## src/rtl/fifo_write_skid_if.sv

```systemverilog
// Handshake bundle between an upstream producer, the write skid buffer and a standard FIFO write port.
interface fifo_write_skid_if #(
    parameter int unsigned WIDTH = 32
);
    logic             in_valid;
    logic [WIDTH-1:0] in_data;
    logic             in_ready;
    logic             fifo_wren;
    logic [WIDTH-1:0] fifo_din;
    logic             fifo_full;
    logic             fifo_almost_full;
    logic             idle;

    // Skid buffer side
    modport slave (
        input  in_valid, in_data, fifo_full, fifo_almost_full,
        output in_ready, fifo_wren, fifo_din, idle
    );

    // Producer/FIFO side
    modport master (
        output in_valid, in_data, fifo_full, fifo_almost_full,
        input  in_ready, fifo_wren, fifo_din, idle
    );
endinterface

```

## src/rtl/fifo_write_skid.sv

```systemverilog
// Two-entry skid buffer feeding a standard FIFO write port; in_ready is registered and never sees fifo_full.
// Optional statistics (wr_count, stall_count, af_seen) are enabled by defining FIFO_WRITE_SKID_STATS_EN.
module fifo_write_skid #(
    parameter int unsigned WIDTH = 32,
    parameter int unsigned DELAY = 1
) (
    input  logic        CLK,
    input  logic        RESET_N,
`ifdef FIFO_WRITE_SKID_STATS_EN
    output logic [31:0] wr_count,
    output logic [15:0] stall_count,
    output logic        af_seen,
`endif
    fifo_write_skid_if.slave bus
);
    localparam logic [1:0] ST_EMPTY = 2'b00;
    localparam logic [1:0] ST_ONE   = 2'b01;
    localparam logic [1:0] ST_TWO   = 2'b11;

    logic             r_main_valid, r_skid_valid, r_in_ready;
    logic [WIDTH-1:0] r_main_data, r_skid_data;

    logic             w_main_valid_d, w_skid_valid_d, w_in_ready_d;
    logic [WIDTH-1:0] w_main_data_d, w_skid_data_d;
    logic             w_accept, w_write;
    logic [1:0]       w_state;

    assign w_accept = bus.in_valid && r_in_ready;
    assign w_write  = r_main_valid && !bus.fifo_full;
    assign w_state  = {r_skid_valid, r_main_valid};

    assign bus.fifo_wren = w_write;
    assign bus.fifo_din  = r_main_data;
    assign bus.in_ready  = r_in_ready;
    assign bus.idle      = !r_main_valid && !r_skid_valid;

    // Next-state: the valid bits themselves encode EMPTY/ONE/TWO
    always_comb begin
        w_main_valid_d = r_main_valid;
        w_skid_valid_d = r_skid_valid;
        w_main_data_d  = r_main_data;
        w_skid_data_d  = r_skid_data;
        case (w_state)
            ST_EMPTY: begin
                if (w_accept) begin
                    w_main_data_d  = bus.in_data;
                    w_main_valid_d = 1'b1;
                end
            end
            ST_ONE: begin
                if (w_accept && w_write) begin
                    w_main_data_d = bus.in_data;
                end else if (w_accept) begin
                    w_skid_data_d  = bus.in_data;
                    w_skid_valid_d = 1'b1;
                end else if (w_write) begin
                    w_main_valid_d = 1'b0;
                end
            end
            ST_TWO: begin
                if (w_write) begin
                    w_main_data_d  = r_skid_data;
                    w_skid_valid_d = 1'b0;
                end
            end
            default: begin
                w_main_valid_d = 1'b0;
                w_skid_valid_d = 1'b0;
            end
        endcase
        w_in_ready_d = !w_skid_valid_d;
    end

    always_ff @(posedge CLK) begin
        if (!RESET_N) begin
            r_main_valid <= 1'b0;
            r_skid_valid <= 1'b0;
            r_in_ready   <= 1'b0;
            r_main_data  <= '0;
            r_skid_data  <= '0;
        end else begin
            r_main_valid <= w_main_valid_d;
            r_skid_valid <= w_skid_valid_d;
            r_in_ready   <= w_in_ready_d;
            r_main_data  <= w_main_data_d;
            r_skid_data  <= w_skid_data_d;
        end
    end

`ifdef FIFO_WRITE_SKID_STATS_EN
    logic [31:0] r_wr_count;
    logic [15:0] r_stall_count;
    logic        r_af_seen;

    // Write count wraps; stall count saturates; almost-full flag is sticky until reset
    always_ff @(posedge CLK) begin
        if (!RESET_N) begin
            r_wr_count    <= 32'd0;
            r_stall_count <= 16'd0;
            r_af_seen     <= 1'b0;
        end else begin
            if (w_write)
                r_wr_count <= r_wr_count + 32'd1;
            if (r_main_valid && bus.fifo_full && (r_stall_count != 16'hFFFF))
                r_stall_count <= r_stall_count + 16'd1;
            if (bus.fifo_almost_full)
                r_af_seen <= 1'b1;
        end
    end

    assign wr_count    = r_wr_count;
    assign stall_count = r_stall_count;
    assign af_seen     = r_af_seen;

    // DELAY only shapes behavioural models; this logic is zero-delay
    logic w_unused;
    assign w_unused = ^{1'b0, 32'(DELAY)};
`else
    // DELAY only shapes behavioural models; almost-full matters only with statistics
    logic w_unused;
    assign w_unused = ^{1'b0, 32'(DELAY), bus.fifo_almost_full};
`endif
endmodule

```

## src/flat_wrapper.sv

```systemverilog
// flat-port wrapper written by rule: the top's interface ports become plain ports
module fifo_write_skid_flat 
#(
    parameter int unsigned WIDTH = 32,
    parameter int unsigned DELAY = 1
)
  (CLK, RESET_N, bus_in_valid, bus_in_data, bus_fifo_full, bus_fifo_almost_full, bus_in_ready, bus_fifo_wren, bus_fifo_din, bus_idle);
  fifo_write_skid_if #(.WIDTH(WIDTH)) bus_i ();
  input  logic CLK;
  input  logic RESET_N;
  input wire logic [$bits(bus_i.in_valid)-1:0] bus_in_valid;
  input wire logic [$bits(bus_i.in_data)-1:0] bus_in_data;
  input wire logic [$bits(bus_i.fifo_full)-1:0] bus_fifo_full;
  input wire logic [$bits(bus_i.fifo_almost_full)-1:0] bus_fifo_almost_full;
  output wire logic [$bits(bus_i.in_ready)-1:0] bus_in_ready;
  output wire logic [$bits(bus_i.fifo_wren)-1:0] bus_fifo_wren;
  output wire logic [$bits(bus_i.fifo_din)-1:0] bus_fifo_din;
  output wire logic [$bits(bus_i.idle)-1:0] bus_idle;
  assign bus_i.in_valid = bus_in_valid;
  assign bus_i.in_data = bus_in_data;
  assign bus_i.fifo_full = bus_fifo_full;
  assign bus_i.fifo_almost_full = bus_fifo_almost_full;
  assign bus_in_ready = bus_i.in_ready;
  assign bus_fifo_wren = bus_i.fifo_wren;
  assign bus_fifo_din = bus_i.fifo_din;
  assign bus_idle = bus_i.idle;
  fifo_write_skid #(.WIDTH(WIDTH), .DELAY(DELAY)) u_core (.CLK(CLK), .RESET_N(RESET_N), .bus(bus_i));
endmodule
```

## config.mk

```make
export PLATFORM = asap7
export DESIGN_NAME = fifo_write_skid_flat
export DESIGN_NICKNAME = d
export VERILOG_FILES = /design/src/rtl/fifo_write_skid_if.sv /design/src/rtl/fifo_write_skid.sv /design/src/flat_wrapper.sv
export SDC_FILE = /design/constraint.sdc
export NUM_CORES = 1
export LEC_CHECK = 0
export ABC_AREA = 1
export BUFFER_PORTS_ARGS = -buffer_cell BUFx2_ASAP7_75t_R
export CAP_MARGIN = 20
export CORE_MARGIN = 1
export CORE_UTILIZATION = 40
export CORNER = BC
export CTS_BUF_LIST = BUFx4_ASAP7_75t_R BUFx8_ASAP7_75t_R BUFx16f_ASAP7_75t_R
export CTS_CLUSTER_SIZE = 16
export DETAILED_ROUTE_END_ITERATION = 12
export PLACE_DENSITY = 0.71
export SLEW_MARGIN = 20
export SYNTH_ARGS = -nofsm -noshare
export SYNTH_HDL_FRONTEND = slang
export SYNTH_SLANG_ARGS = --single-unit
```

## constraint.sdc

```tcl
# times in ps, capacitances in fF
create_clock -name CLK -period 200 [get_ports CLK]
set_input_delay 20 -clock CLK [delete_from_list [all_inputs] [get_ports CLK]]
set_output_delay 20 -clock CLK [all_outputs]
set_load 10 [all_outputs]
```

==> flow_metrics.tcl, run 1 <==
set metrics [dict create \
    ys_seq_area_share_pct 33.9 \
    cp-start-kind "flip-flop" \
    syn_area_per_cell_sq_um 0.132 \
    drt_first_iter_violations 33 \
    hold-worst-slack_ps 2.74 \
    final_cells 634 \
    ys_warn_count 1 \
    diodes 0 \
    die_width_um 14.0 \
    worst_path_largest_cell_delay_ps 61 \
    yosys.area_share.simple_pct 22.3 \
    dieArea_sq_um 196 \
    comb_power_share_pct 26.8 \
    p_per_area_mw_per_mm2 18900 \
    cts_tree "done" \
    finalSetupViolCount 0 \
    period_needed_ps 182 \
    cp_slowest_cell "DFFHQNx1" \
    cpMostUsedCell "OAI21x1" \
    crit_chain "OAI21x1 > OAI21x1 > BUFx3 > AND2x4 > NOR2x2" \
    holdCritPathClass "primary input to flip-flop" \
    crit_family "flip-flops" \
    multiInputGateArea_sq_um 31.9 \
    fill_cells 720 \
    final.setup.tns_ps 0 \
    leakage_nw 42.7 \
    grt_pass1_vias 3912 \
    crit_fanout 20 \
    yosys.cell_types.count 17 \
    avgRoutedWirePerCell_um 1.62 \
    critical_path.n_buffers_inverters 1 \
    clk_pin_slew_ps 16 \
    outcome "finished, final reports clean" \
    synth.net_count 475 \
    power_frac_seq_pct 42.5 \
    syn_to_final_growth_pct 19.0 \
    final_common_cell "OAI21x1" \
    p_int_mw 0.890 \
    start_util_pct 40.7 \
    insertion_delay_ps 46 \
    grt-ovfl-total 0 \
    dr.pass1.iters 3 \
    dp_hpwl_um 762 \
    crit_required_ps 239 \
    seqCellArea_sq_um 19.5 \
    htreeDepth 3 \
    vias 3813 \
    final_cell_mix "OAI21x1, BUFx2, INVx1" \
    numCtsBuffers 9 \
    slew_viol_final 0 \
    r2r_setup_slack_ps 18 \
    viasPerCell 6.01 \
    drt_wl_total_mm 1.03 \
    critPathArrivalTime_ps 220 \
    totalPowerFinal_mw 1.30 \
    crit_type "flip-flop to flip-flop" \
    period_share_pct 90.9 \
    netlist_area_sq_um 57.7 \
    grt_first_pass_wirelength_mm 1.77 \
    cap_violations 0 \
    nNetsFinal 578 \
    ys_ff_latch 67 \
    syn_inst 438 \
    synth_comb_area_leader "compound AO/OA/AOI/OAI gates" \
    max_clock_freq_mhz 5500 \
    ant_nets 0 \
    max_slew_margin_pct 72.8 \
    synth_xor_area_share_pct 0 \
    cts_resized 0 \
    worstSetupEndpointType "flip-flop" \
    finClkSkew_ps 2.63 \
    routabilityCongestion 0.528 \
    rsz0062_at_grt "no" \
    grt_max_degree 24 \
    clock_path_buffers 2 \
    tightest_slew_ps 86.9 \
    finalHoldViolCount 0 \
    drc 0 \
    rows 44 \
    cts_hold_buf 32 \
    cts_setup_buffers 0 \
    cts_root_buf "BUFx4" \
    fp.coreArea_sq_um 142 \
    dp_cells 586 \
    switchingPower_mw 0.407 \
    ir_drop_v 0.00429 \
    ioPinCount 72 \
    synthAdderAreaFrac_pct 0 \
    p_clk_share_pct 30.7 \
    p_sw_share_pct 31.4 \
    io_buffers 70 \
    synth_compound_gate_area_share_pct 32.9 \
    drive_above_1_share_pct 38.1 \
    track_usage_pct 7.04 \
    die_h_um 14.0 \
    cts_sinks 67 \
]
==> Yosys cell counts, drive strengths merged <==
| master | number | area, sq um |
|---|---|---|
| OAI21 | 130 | 15.2 |
| INV | 69 | 3.02 |
| DFFHQN | 67 | 19.5 |
| NOR2 | 35 | 4.81 |
| BUF | 34 | 3.25 |
| AND2 | 33 | 4.58 |
| AOI21 | 33 | 3.85 |
| NAND2 | 33 | 2.95 |
| AND3 | 2 | 0.175 |
| NAND3 | 1 | 0.292 |
| OR2 | 1 | 0.0875 |
==> area by class of cell <==
type / count / share of cell area (%)
clock buffers: 15 / 2.65
clock inverters: 1 / 0.0849
inverters: 69 / 4.39
multi-input cells: 268 / 46.5
flip-flops and latches: 67 / 28.5
well taps: 88 / 3.74
repair buffers: 126 / 14.2
==> flip-flops by register name (all words and copies together) (netlist names) <==
| register | flops |
|---|---|
| u_core.bus.fifo_din | 32 |
| u_core.bus.in_ready | 1 |
| u_core.r_skid_data | 32 |
| u_core.r_skid_valid | 1 |
| u_core.r_main_valid | 1 |
==> worst register-to-register path, stage by stage, from the launching register on <==
cell	delay [ps]
DFFHQNx1	61
OAI21x1	20
OAI21x1	19
BUFx3	34
AND2x4	33
NOR2x2	7
==> per-layer routing <==
layer	track usage [%]	vias to the layer above	wire [um]
M2	15.1	2006	396
M5	3.03	0	45
M3	13.6	171	490
M4	2.62	51	98
M6	0	0	0
M1	-	1585	-
M7	0	-	0
==> per-stage QoR <==
stage,setup WS (ps),util [%],instance area [sq um]
2_1_floorplan,21.5,-,57.7
3_3_place_gp,20.5,45.5,64.5
3_5_place_dp,17.0,45.5,64.5
4_1_cts,16.3,48.4,68.7
5_1_grt,12.9,48.4,68.7
6_report,18.1,48.4,68.7
==> cell families after synthesis <==
kind of cell | Yosys count
AO/OA/AOI/OAI | 163
buffers and inverters | 103
flip-flops | 67
AND/OR/NAND/NOR | 105
==> worst paths after layout <==
check	from	end	cells after the start
worst max-delay path	u_core.r_skid_valid	u_core.bus.fifo_din[11]	5
worst min-delay path	bus_in_data[20]	u_core.r_skid_data[20]	4
worst max register to register	u_core.r_skid_valid	u_core.bus.fifo_din[11]	5
worst min register to register	u_core.r_skid_data[26]	u_core.r_skid_data[26]	3
==> power by group through the flow <==
| stage | logic, mW | registers (mW) | clock network [mW] |
|---|---|---|---|
| 2_1_floorplan | 0.280 | 0.566 | 0 |
| 3_3_place_gp | 0.335 | 0.569 | 0 |
| 3_5_place_dp | 0.336 | 0.569 | 0 |
| 4_1_cts | 0.351 | 0.552 | 0.405 |
| 5_1_grt | 0.361 | 0.553 | 0.420 |
| 6_report | 0.348 | 0.552 | 0.398 |
(Power assumes the default switching activity.)
==> run 2: changes to the inputs <==
--- a/config.mk
+++ b/config.mk
@@ -14,7 +14,9 @@
 export CTS_BUF_LIST = BUFx4_ASAP7_75t_R BUFx8_ASAP7_75t_R BUFx16f_ASAP7_75t_R
 export CTS_CLUSTER_SIZE = 16
 export DETAILED_ROUTE_END_ITERATION = 12
+export MAX_ROUTING_LAYER = M5
 export PLACE_DENSITY = 0.71
+export SKIP_CTS_REPAIR_TIMING = 1
 export SLEW_MARGIN = 20
 export SYNTH_ARGS = -nofsm -noshare
 export SYNTH_HDL_FRONTEND = slang
==> run 2 against run 1 <==
Non-clock buffer count stayed put. Count of clock-buffer cells in the layout fell by 2. Power down 2.4%. Core utilization decreased by 0.15 points. Critical path depth is the same. Clock skew down 0.43 ps. Cell area down 0.32%. Sequential power about the same. Register-to-register slack about the same. Combinational power about the same. Worst setup slack hardly changed. Routed wire length up 1.3%.
==> flow_metrics.tcl, run 2 (synthesis gave the netlist of run 1 again) <==
set metrics [dict create \
    max_slew_margin_pct 73.9 \
    vias 3865 \
    holdCritPathClass "primary input to flip-flop" \
    seqCellArea_sq_um 19.5 \
    grt_first_pass_wirelength_mm 1.75 \
    nNetsFinal 578 \
    p_int_mw 0.857 \
    routabilityCongestion 0.545 \
    dieArea_sq_um 196 \
    drt_wl_total_mm 1.04 \
    final.setup.tns_ps 0 \
    final_cells 633 \
    fp.coreArea_sq_um 142 \
    final_cell_mix "OAI21x1, BUFx2, INVx1" \
    max_clock_freq_mhz 5500 \
    cts_root_buf "BUFx4" \
    insertion_delay_ps 46 \
    htreeDepth 3 \
    die_h_um 14.0 \
    p_per_area_mw_per_mm2 18500 \
    ant_nets 0 \
    multiInputGateArea_sq_um 31.9 \
    grt_pass1_vias 3803 \
    syn_to_final_growth_pct 18.6 \
    finalSetupViolCount 0 \
    outcome "finished, final reports clean" \
    pre_cts_slack_ps 17.0 \
    cts_sinks 67 \
    post-route-util_pct 48.3 \
    dp_hpwl_um 775 \
    critPathArrivalTime_ps 220 \
    crit_required_ps 239 \
    power_frac_seq_pct 43.6 \
    fill_cells 714 \
    avgRoutedWirePerCell_um 1.65 \
    switchingPower_mw 0.408 \
    totalPowerFinal_mw 1.27 \
    p_clk_share_pct 28.9 \
    drt_first_iter_violations 74 \
    setup_ws_ps 18.1 \
    clock_path_buffers 2 \
    rsz0062_at_grt "no" \
    drc 0 \
    diodes 0 \
    viasPerCell 6.11 \
    drive_above_1_share_pct 38.0 \
    cap_violations 0 \
    comb_power_share_pct 27.5 \
    start_util_pct 40.7 \
    dp_cells 586 \
    period_needed_ps 182 \
    numCtsBuffers 9 \
    cp-start-kind "flip-flop" \
    finalHoldViolCount 0 \
    ir_drop_v 0.00363 \
    clk_pin_slew_ps 16 \
    ioPinCount 72 \
    final_common_cell "OAI21x1" \
    finClkSkew_ps 2.20 \
    tightest_slew_ps 83.5 \
    crit_fanout 20 \
    period_share_pct 90.9 \
    cts_tree "done" \
    track_usage_pct 9.09 \
    slew_viol_final 0 \
    leakage_nw 42.5 \
    grt-ovfl-total 0 \
    dr.pass1.iters 2 \
    rows 44 \
    grt_max_degree 24 \
    crit_type "flip-flop to flip-flop" \
    worstSetupEndpointType "flip-flop" \
    p_sw_share_pct 32.2 \
    die_width_um 14.0 \
    io_buffers 70 \
]
## run 2: changes by cell type in the layout (fill, tap and decap cells not counted), sizes merged
cell,change
INV,+1
BUF,-2
## run 2: power by group through the flow
stage	combinational, mW	sequential [mW]	clock (mW)
final	0.348	0.552	0.366
after global routing	0.362	0.553	0.389
after CTS	0.337	0.552	0.373
after detailed placement	0.336	0.569	0
after global placement	0.335	0.569	0
after floorplan	0.280	0.566	0
## run 2: path summary, 6_finish.rpt
check | cells after the start | from | end | slack, ps
worst max register to register | 5 | u_core.r_skid_valid | u_core.bus.fifo_din[11] | 18
worst min register to register | 3 | u_core.r_skid_data[9] | u_core.r_skid_data[9] | 48
worst max-delay path | 5 | u_core.r_skid_valid | u_core.bus.fifo_din[11] | 18
worst min-delay path | 4 | bus_in_data[27] | u_core.r_skid_data[27] | 3
## run 2: worst max-delay path: stages (launching register included)
cell      delay [ps]
DFFHQNx1          60
OAI21x1           19
OAI21x1           20
BUFx3             36
AND2x4            25
NOR2x2             7
## run 2: per-stage QoR
stage	hold WS (ps)	area, sq um
5_1_grt	1.07	68.5
3_3_place_gp	40.3	64.5
3_5_place_dp	40.6	64.5
6_report	2.82	68.5
2_1_floorplan	24.8	57.7
4_1_cts	-10.8	66.1
## run 2: layer usage
layer  up-vias  routed length (um)  global-route usage [%]
M7           -                   0                       -
M6           0                   0                       -
M5           0                  44                    2.97
M4          49                  72                    2.20
M3         157                 507                    13.5
M2        2075                 418                    15.5
M1        1584                   -                       -
## run 2: final cells by class
class | count | area share [%]
timing repair buffer | 126 | 14.3
inverter | 69 | 4.41
multi-input combinational | 268 | 46.6
clock buffer | 13 | 2.26
clock inverter | 2 | 0.170
sequential | 67 | 28.5
tap | 88 | 3.75
==> run 3: changes to the inputs <==
--- a/config.mk
+++ b/config.mk
@@ -5,7 +5,6 @@
 export SDC_FILE = /design/constraint.sdc
 export NUM_CORES = 1
 export LEC_CHECK = 0
-export ABC_AREA = 1
 export BUFFER_PORTS_ARGS = -buffer_cell BUFx2_ASAP7_75t_R
 export CAP_MARGIN = 20
 export CORE_MARGIN = 1
@@ -14,8 +13,9 @@
 export CTS_BUF_LIST = BUFx4_ASAP7_75t_R BUFx8_ASAP7_75t_R BUFx16f_ASAP7_75t_R
 export CTS_CLUSTER_SIZE = 16
 export DETAILED_ROUTE_END_ITERATION = 12
+export HOLD_SLACK_MARGIN = 6.0
 export MAX_ROUTING_LAYER = M5
-export PLACE_DENSITY = 0.71
+export PLACE_DENSITY = 0.72
 export SKIP_CTS_REPAIR_TIMING = 1
 export SLEW_MARGIN = 20
 export SYNTH_ARGS = -nofsm -noshare
==> run 3 against run 2 <==
Critical path depth decreased by 1. Via count up 0.47%. Synthesized cell count decreased by 13%. Largest power group unchanged. Routed wire length shrank 1.9%. Global-route usage up 0.38 points. Critical path type is now flip-flop to primary output. Largest cell class unchanged. Power is 2.5% lower.
==> flow_metrics.tcl, run 3 <==
set metrics [dict create \
    syn_inst 381 \
    leakage_nw 37.0 \
    critPathArrivalTime_ps 173 \
    synthAdderAreaFrac_pct 0 \
    final_common_cell "BUFx2" \
    r2r_start "u_core.r_main_valid" \
    numCtsBuffers 9 \
    ys_warn_count 1 \
    clock_path_buffers 2 \
    period_share_pct 96.4 \
    holdPathEnd "u_core.r_skid_valid" \
    period_needed_ps 193 \
    cp-start-kind "flip-flop" \
    synth.most_common_cell "INVx1" \
    pre_cts_slack_ps 4.45 \
    p_clk_share_pct 34.9 \
    netlist_area_sq_um 47.2 \
    io_buffers 70 \
    syn_area_per_cell_sq_um 0.124 \
    start_util_pct 41.5 \
    drt_first_iter_violations 84 \
    final_cells 591 \
    crit_type "flip-flop to primary output" \
    dp_cells 508 \
    track_usage_pct 9.47 \
    r2r-end "u_core.bus.fifo_din[19]" \
    clk_pin_slew_ps 19 \
    finalSetupViolCount 0 \
    diodes 0 \
    vias 3883 \
    cts_tree "done" \
    crit_fanout 16 \
    cts_root_buf "BUFx4" \
    insertion_delay_ps 47 \
    fill_cells 599 \
    yosys.cell_types.count 18 \
    cts_sinks 67 \
    synth_compound_gate_area_share_pct 29.5 \
    r2r_setup_slack_ps 10 \
    comb_power_share_pct 21.1 \
    rsz0062_at_grt "no" \
    synth_top_area_share_pct 41.4 \
    p_int_mw 0.880 \
    holdCritPathClass "primary input to flip-flop" \
    ys_ff_latch 67 \
    synth_comb_area_leader "compound AO/OA/AOI/OAI gates" \
    htreeDepth 3 \
    final_cell_mix "BUFx2, INVx1, DFFHQNx1" \
    hold_path_depth 2 \
    fp.coreArea_sq_um 114 \
    drc 0 \
    rows 39 \
    synth_async_sr_flop_share_pct 0 \
    p_sw_share_pct 28.7 \
    crit_required_ps 180 \
    die_width_um 12.9 \
    slew_viol_final 0 \
    syn_to_final_growth_pct 27.1 \
    finalHoldViolCount 0 \
    synth.net_count 418 \
    grt_pass1_vias 3305 \
    viasPerCell 6.57 \
    dieArea_sq_um 166 \
    dp_hpwl_um 659 \
    max_clock_freq_mhz 5190 \
    drt_wl_total_mm 1.02 \
    synth_flop_cell "DFFHQNx1" \
    yosys.area_share.simple_pct 15.0 \
    routabilityCongestion 0.551 \
    yosys-top-cells-area "DFFHQNx1, OA211x2, OA21x2" \
    grt_max_degree 41 \
    holdCritStartpoint "RESET_N" \
    ant_nets 0 \
    max_slew_margin_pct 78.7 \
    synth_xor_area_share_pct 0 \
    cap_violations 0 \
    ir_drop_v 0.00917 \
    outcome "finished, final reports clean" \
    nNetsFinal 545 \
    grt-ovfl-total 0 \
    grt_first_pass_wirelength_mm 1.55 \
    setup_ws_ps 7.19 \
    dr.pass1.iters 2 \
    yosys-top-cells-count "INVx1, DFFHQNx1, OA211x2" \
    yosys.area.top_type "DFFHQNx1" \
    drive_above_1_share_pct 54.0 \
    rr_worst_depth 6 \
    tightest_slew_ps 68.1 \
    finClkSkew_ps 3.39 \
    die_h_um 12.9 \
    worstSetupEndpointType "primary output" \
    ys_seq_area_share_pct 41.4 \
    avgRoutedWirePerCell_um 1.73 \
    switchingPower_mw 0.355 \
    p_per_area_mw_per_mm2 20600 \
    ioPinCount 72 \
    power_frac_seq_pct 43.9 \
]
[run 3: cells by family (layout without fill, tap and decap cells)]
| logic type | count (synthesis) | in the layout |
|---|---|---|
| compound gates | 132 | 132 |
| flops | 67 | 67 |
| buf+inv | 109 | 241 |
| simple gates | 73 | 73 |
[run 3: metrics by stage]
| step | setup TNS [ps] | area (sq um) | power [mW] | utilization, % | hold WS (ps) |
|---|---|---|---|---|---|
| after floorplan | 0 | 47.2 | 0.743 | - | 31.1 |
| final | 0 | 60.0 | 1.23 | 52.8 | 12.1 |
| after detailed placement | 0 | 53.1 | 0.792 | 46.7 | 43.8 |
| after CTS | -0.318 | 55.1 | 1.21 | 48.5 | -8.79 |
| after global routing | 0 | 60.0 | 1.26 | 52.8 | 9.08 |
| after global placement | 0 | 53.1 | 0.790 | 46.7 | 43.8 |
[run 3: worst max-delay path, stage by stage (launching register included)]
cell and delay, ps:
DFFHQNx1 44, BUFx6f 21, BUFx3 21, AND2x2 17
BUFx3 20
[run 3: cell type report]
type,instances,area (sq um),share of cell area (%)
clock buffers,12,1.74,2.89
clock inverters,4,0.306,0.510
inverters,71,3.13,5.22
multi-input cells,205,21.0,35.0
flip-flops and latches,67,19.5,32.5
well taps,78,2.27,3.79
repair buffers,154,12.0,20.0
[run 3: worst max path at each step]
stage	startpoint	end	slack, ps	depth (start not counted)
floorplan	u_core.r_main_valid	u_core.r_skid_data[10]	26	6
detailed placement	u_core.r_main_valid	u_core.bus.fifo_din[13]	4	6
finish	u_core.r_main_valid	bus_idle	7	4
global route	u_core.r_main_valid	bus_idle	2	4
CTS	u_core.r_main_valid	bus_idle	-0.3	4
global placement	u_core.r_main_valid	u_core.bus.fifo_din[14]	8	6
[run 3: metal layers]
| metal | vias to the layer above | global-route usage (%) | wire, um |
|---|---|---|---|
| M1 | 1557 | - | - |
| M2 | 2024 | 17.2 | 397 |
| M3 | 257 | 12.9 | 477 |
| M4 | 45 | 2.20 | 101 |
| M5 | 0 | 3.64 | 47 |
| M6 | 0 | - | 0 |
| M7 | - | - | 0 |
[run 3: power by group through the flow]
| stage | Clock [mW] | Combinational (mW) | Sequential [mW] |
|---|---|---|---|
| after floorplan | 0 | 0.183 | 0.560 |
| after global placement | 0 | 0.230 | 0.560 |
| after detailed placement | 0 | 0.231 | 0.561 |
| after CTS | 0.433 | 0.232 | 0.543 |
| after global routing | 0.450 | 0.270 | 0.543 |
| final | 0.431 | 0.261 | 0.542 |
